`config.mk`:
```
export PLATFORM = asap7
export DESIGN_NAME = instr_fetch_unit
export DESIGN_NICKNAME = d
export VERILOG_FILES = /design/src/rtl/riscv_pkg.sv /design/src/rtl/fetch_fifo.sv /design/src/rtl/instr_fetch_unit.sv
export SDC_FILE = /design/constraint.sdc
export NUM_CORES = 1
export LEC_CHECK = 0
export ABC_AREA = 1
export BUFFER_PORTS_ARGS = -buffer_cell BUFx4_ASAP7_75t_R
export CORE_UTILIZATION = 53
export CORNER = TC
export CTS_BUF_LIST = BUFx4_ASAP7_75t_R BUFx8_ASAP7_75t_R BUFx16f_ASAP7_75t_R
export CTS_CLUSTER_SIZE = 40
export DETAILED_ROUTE_END_ITERATION = 8
export PLACE_DENSITY = 0.8
export SLEW_MARGIN = 10
export SYNTH_ARGS = -nofsm -noshare
export SYNTH_HDL_FRONTEND = slang
export SYNTH_SLANG_ARGS = --single-unit
```
`constraint.sdc`:
```
# times in ps, capacitances in fF
create_clock -name clk -period 555 [get_ports clk]
set_input_delay 83.25 -clock clk [delete_from_list [all_inputs] [get_ports clk]]
set_output_delay 83.25 -clock clk [all_outputs]
set_load 5 [all_outputs]
```
`src/rtl/riscv_pkg.sv`:
```
// Shared fetch-side constants and the prefetch entry type.
package riscv_pkg;

  localparam int XLEN        = 32;
  localparam int INSTR_BYTES = 4;

  localparam logic [XLEN-1:0] RESET_PC_DEFAULT = 32'h0000_0000;

  typedef struct packed {
    logic [XLEN-1:0] pc;
    logic [XLEN-1:0] instr;
  } fetch_entry_t;

endpackage

```
`src/rtl/fetch_fifo.sv`:
```
// Prefetch FIFO: registered storage, head presented straight from the array.
// flush empties it; a pop in the flush cycle is still seen by the consumer.
module fetch_fifo
  import riscv_pkg::*;
#(
  parameter int           DEPTH     = 2,
  parameter fetch_entry_t RST_ENTRY = '0
) (
  input  logic                       clk,
  input  logic                       reset,
  input  logic                       flush,
  input  logic                       push,
  input  fetch_entry_t               push_data,
  input  logic                       pop,
  output fetch_entry_t               pop_data,
  output logic                       full,
  output logic                       empty,
  output logic [$clog2(DEPTH):0]     count
);

  localparam int AW = $clog2(DEPTH);

  fetch_entry_t  mem_q [DEPTH];
  logic [AW-1:0] wr_ptr_q;
  logic [AW-1:0] rd_ptr_q;
  logic [AW:0]   count_q;
  logic          do_push;
  logic          do_pop;

  assign empty    = (count_q == '0);
  assign full     = (count_q == (AW+1)'(DEPTH));
  assign count    = count_q;
  assign pop_data = mem_q[rd_ptr_q];

  // A push into a full FIFO is legal when the head leaves in the same cycle.
  assign do_pop  = pop && !empty;
  assign do_push = push && (!full || do_pop);

  always_ff @(posedge clk or posedge reset) begin
    if (reset) begin
      for (int i = 0; i < DEPTH; i++) begin
        mem_q[i] <= RST_ENTRY;
      end
      wr_ptr_q <= '0;
      rd_ptr_q <= '0;
      count_q  <= '0;
    end else if (flush) begin
      wr_ptr_q <= '0;
      rd_ptr_q <= '0;
      count_q  <= '0;
    end else begin
      if (do_push) begin
        mem_q[wr_ptr_q] <= push_data;
        wr_ptr_q        <= wr_ptr_q + AW'(1);
      end
      if (do_pop) begin
        rd_ptr_q <= rd_ptr_q + AW'(1);
      end
      case ({do_push, do_pop})
        2'b10:   count_q <= count_q + (AW+1)'(1);
        2'b01:   count_q <= count_q - (AW+1)'(1);
        default: count_q <= count_q;
      endcase
    end
  end

endmodule

```
`src/rtl/instr_fetch_unit.sv`:
```
// Fetch stage: owns the fetch PC, issues credited word reads to imem and
// buffers returned words with their PC; redirect flushes and restarts fetch.
module instr_fetch_unit
  import riscv_pkg::*;
#(
  parameter logic [XLEN-1:0] RESET_PC   = RESET_PC_DEFAULT,
  parameter int              FIFO_DEPTH = 2
) (
  input  logic            clk,
  input  logic            reset,
  input  logic            redirect_valid,
  input  logic [XLEN-1:0] redirect_pc,
  output logic            imem_req,
  output logic [XLEN-1:0] imem_addr,
  input  logic            imem_gnt,
  input  logic            imem_rvalid,
  input  logic [XLEN-1:0] imem_rdata,
  output logic            instr_valid,
  output logic [XLEN-1:0] instr_code,
  output logic [XLEN-1:0] instr_pc,
  input  logic            instr_ready
);

  localparam int           CW        = $clog2(FIFO_DEPTH) + 1;
  localparam fetch_entry_t RST_ENTRY = fetch_entry_t'{pc: RESET_PC, instr: '0};

  logic [XLEN-1:0] fetch_pc_q, fetch_pc_d;
  logic [XLEN-1:0] rsp_pc_q, rsp_pc_d;
  logic [CW-1:0]   outstanding_q, outstanding_d;
  logic [CW-1:0]   discard_q, discard_d;

  logic [CW-1:0]   fifo_count;
  logic            fifo_full;
  logic            fifo_empty;
  logic            push;
  logic            pop;
  logic            grant;
  logic            credit_ok;
  fetch_entry_t    push_entry;
  fetch_entry_t    head_entry;
  logic            unused_bits;

  // In-flight plus buffered words never exceed the FIFO depth, so every
  // returned beat is guaranteed a slot.
  assign credit_ok  = ({1'b0, outstanding_q} + {1'b0, fifo_count}) < (CW+1)'(FIFO_DEPTH);
  assign imem_req   = !reset && !redirect_valid && credit_ok;
  assign imem_addr  = fetch_pc_q;
  assign grant      = imem_req && imem_gnt;

  assign push_entry = fetch_entry_t'{pc: rsp_pc_q, instr: imem_rdata};
  assign pop        = instr_valid && instr_ready;

  assign instr_valid = !fifo_empty;
  assign instr_code  = head_entry.instr;
  assign instr_pc    = head_entry.pc;

  assign unused_bits = ^{redirect_pc[1:0], fifo_full};

  always_comb begin
    fetch_pc_d    = fetch_pc_q;
    rsp_pc_d      = rsp_pc_q;
    outstanding_d = outstanding_q;
    discard_d     = discard_q;
    push          = 1'b0;
    if (redirect_valid) begin
      // No grant is possible here; whatever is still in flight gets dropped.
      fetch_pc_d    = {redirect_pc[XLEN-1:2], 2'b00};
      rsp_pc_d      = {redirect_pc[XLEN-1:2], 2'b00};
      outstanding_d = outstanding_q - CW'(imem_rvalid);
      discard_d     = outstanding_q - CW'(imem_rvalid);
    end else begin
      if (grant) begin
        fetch_pc_d = fetch_pc_q + XLEN'(INSTR_BYTES);
      end
      outstanding_d = outstanding_q + CW'(grant) - CW'(imem_rvalid);
      if (imem_rvalid) begin
        if (discard_q != '0) begin
          discard_d = discard_q - CW'(1);
        end else begin
          push     = 1'b1;
          rsp_pc_d = rsp_pc_q + XLEN'(INSTR_BYTES);
        end
      end
    end
  end

  always_ff @(posedge clk or posedge reset) begin
    if (reset) begin
      fetch_pc_q    <= RESET_PC;
      rsp_pc_q      <= RESET_PC;
      outstanding_q <= '0;
      discard_q     <= '0;
    end else begin
      fetch_pc_q    <= fetch_pc_d;
      rsp_pc_q      <= rsp_pc_d;
      outstanding_q <= outstanding_d;
      discard_q     <= discard_d;
    end
  end

  fetch_fifo #(
    .DEPTH     (FIFO_DEPTH),
    .RST_ENTRY (RST_ENTRY)
  ) u_fifo (
    .clk       (clk),
    .reset     (reset),
    .flush     (redirect_valid),
    .push      (push),
    .push_data (push_entry),
    .pop       (pop),
    .pop_data  (head_entry),
    .full      (fifo_full),
    .empty     (fifo_empty),
    .count     (fifo_count)
  );

endmodule

```
==> results.md <==
* FILL cells at 1578
* Max Clk Rate at 2040 MHz
* Critical path required time at 472 ps
* Mapped Cells at 1171
* Vias post-DR at 11487
* Final setup fails at 0
* Clock root cell: BUFx4
* Total Nets Final at 1597
* Setup crit start kind: flip-flop
* CTS H-tree depth at 4
* Number of synthesis warnings at 1
* Initial Util at 0.534
* Port buffer count at 161
* Post-Route WL at 3.43 mm
* Cell Area, Synth at 165 µm²
* Area post-placement at 189 µm²
* Worst-path clk slew at 19 ps
* Outcome: finished with violations
* Register area at 72.8 µm²
* Final design utilization at 0.643
* # Post-CTS Setup Buffers at 0
* Ant diodes at 0
* Standard-cell rows at 65
* Setup Skew at 9.15 ps
* Mapped Avg Cell Area at 0.141 µm²
* Post-CTS resize count at 0
* Setup crit end kind: output port
* Crit-path max FO at 34
* Worst slew margin at -0.0371
* Vias in the first global route at 10554
* Worst-Skew Late Latency at 111 ps
* Share of cells above drive strength 1 at 0.294
* Die Y at 19.6 µm
* WL M4 at 375 µm
* Detailed Place HPWL at 2.48 mm
* CP Class: flip-flop to output port
* Longest Clk Path Bufs at 2
* Commonest non-fill, non-tap cells in the layout: 229 x NOR2x1, 192 x DFFASRHQNx1, 192 x TIEHIx1
* IO Pins at 168
* Total grt overflow at 0
* First-pass GRT wire length at 5.39 mm
* #FFs+latches synth at 192
* Number of CTS-inserted buffers at 17
* Sink Count at 192
* Count of pins over their slew limit at 41
* Routed Antenna Nets at 0
* Yosys top cell by area: DFFASRHQNx1
* Area growth, synth to finish at 20.4%
* Yosys cell types at 35
* Unrepaired setup endpoints after global routing: false
* Die area at 386 µm²
* PD cells at 11400 nW/µm²
* Fin crit period at 489 ps
* GRT Total Usage at 0.109
* CTS tree: built
* Multi-input combinational cell area at 81.7 µm²
* Sequential cell area fraction in the yosys report at 0.441
* M2 WL at 1.22 mm
* HP Class: input pin to flip-flop
* DR DRC count at 0
* Leak at 0.131 µW
* Synth top area share at 0.441
* Post-route clock period utilization at 0.882
* Final Cell Area at 199 µm²
* # Max-Cap Violations at 0
* DR iter-0 viols at 285
* CP Data Arrival Time at 406 ps
* DR pass1 iterations at 4
* Worst VDD drop at 4.10 mV
* GPL Wtd Cong at 0.566
* Largest cells by area after synthesis: DFFASRHQNx1 44%, NOR2x1 12%, AO21x1 6.3%, AOI21x1 5.9%, AND2x2 5.5%
* Worst Max-Slew Pin Slew at 332 ps
* Setup TNS at 0 ps
* Final Hold Fails at 0
* M3 WL at 1.73 mm
* Largest net degree at the start of global routing at 109
* Failing checks: max-slew violations
* Commonest non-fill, non-tap cell in the layout: NOR2x1
* Hold_ws at 3.91 ps
* Width of the die at 19.6 µm
* DR vias/cell at 6.88
* Floorplan Core Area at 309 µm²
* WL per Instance at 2.05 µm
==> path summary, 6_finish.rpt <==
check | from | to | slack, ps | cells past startpoint
worst max-delay path | u_fifo.rd_ptr_q | instr_code[11] | 66 | 4
worst min-delay path | imem_rdata[29] | u_fifo.mem_q[29] | 4 | 2
worst max register to register | discard_q[0] | u_fifo.mem_q[91] | 148 | 6
worst min register to register | rsp_pc_q[31] | rsp_pc_q[31] | 72 | 2
max in group asynchronous | reset | rsp_pc_q[6] | 363 | 5
min in group asynchronous | reset | imem_addr[31] | 20 | 4
==> state kept, by name (all words and copies together) (netlist names) <==
name and count:
discard_q 2, imem_addr 30, outstanding_q 2, rsp_pc_q 30, u_fifo.count 2, u_fifo.mem_q 124, u_fifo.rd_ptr_q 1, u_fifo.wr_ptr_q 1
==> power by group <==
group	leakage, µW	switching [µW]	internal [µW]
registers	0.0339	145	619
logic	0.0862	567	527
clock network	0.0104	185	226
==> cell usage after synthesis <==
cell         number
AOI21x1          83
AND4x1            1
OA21x2           22
XNOR2x2           1
AND2x4            1
OAI21x1          58
AO21x1          118
INVx1            90
AND2x2          103
TIELOx1           1
AOI211x1          2
NOR2x1          229
NAND2x1          79
NOR2x2            3
OR3x1             8
AO21x2           50
XOR2x2           27
NOR3x1            2
BUFx12f           6
TIEHIx1           1
BUFx6f            9
AND3x1           13
INVx2             2
AND3x4            1
NAND2x2           3
OR2x2             1
BUFx2            35
NAND3x1          15
AO32x1            1
OA211x2           1
INVx3             2
AO221x1           2
DFFASRHQNx1     192
BUFx3             8
NOR3x2            1
==> per-stage QoR <==
stage / setup WS, ps / total power, µW / cells
CTS: 82.7 / 2280 / 1651
global placement: 110 / 1850 / 1609
detailed placement: 108 / 1860 / 1609
finish: 65.5 / 2270 / 1670
floorplan: 38.2 / 1610 / 1365
global route: 60.6 / 2340 / 1670
==> timing repair <==
item / in CTS / in global routing
setup endpoints to repair: 0 / 0
endpoints found under the hold margin: 27 / 25
hold buffers: 10 / 19
==> routing by layer <==
metal	track usage	part of all wire
M6	0	0
M5	0.0260	0.028
M3	0.224	0.51
M2	0.257	0.36
M7	0	0
M4	0.0252	0.11
==> cell type report <==
type                    instances  area share
inverters                      94      0.0215
clock buffers                  18      0.0272
multi-input cells             825       0.412
tie cells                     196      0.0432
clock inverters                14      0.0104
repair buffers                201       0.100
flip-flops and latches        192       0.367
well taps                     130      0.0191
==> logic make-up after synthesis <==
kind of cell,count (synthesis),share of synthesized area
flops,192,0.441
simple gates,460,0.256
compound gates,337,0.212
other cells,2,0.000530
xor+xnor,28,0.0272
buf+inv,152,0.0627
==> critical path, cell delays in order (launching register included) <==
cell and delay [ps]:
DFFASRHQNx1 69, INVx3 59, BUFx6f 61, AOI21x1 24, BUFx4 37
No activity file was read; power rests on OpenSTA's default activity.
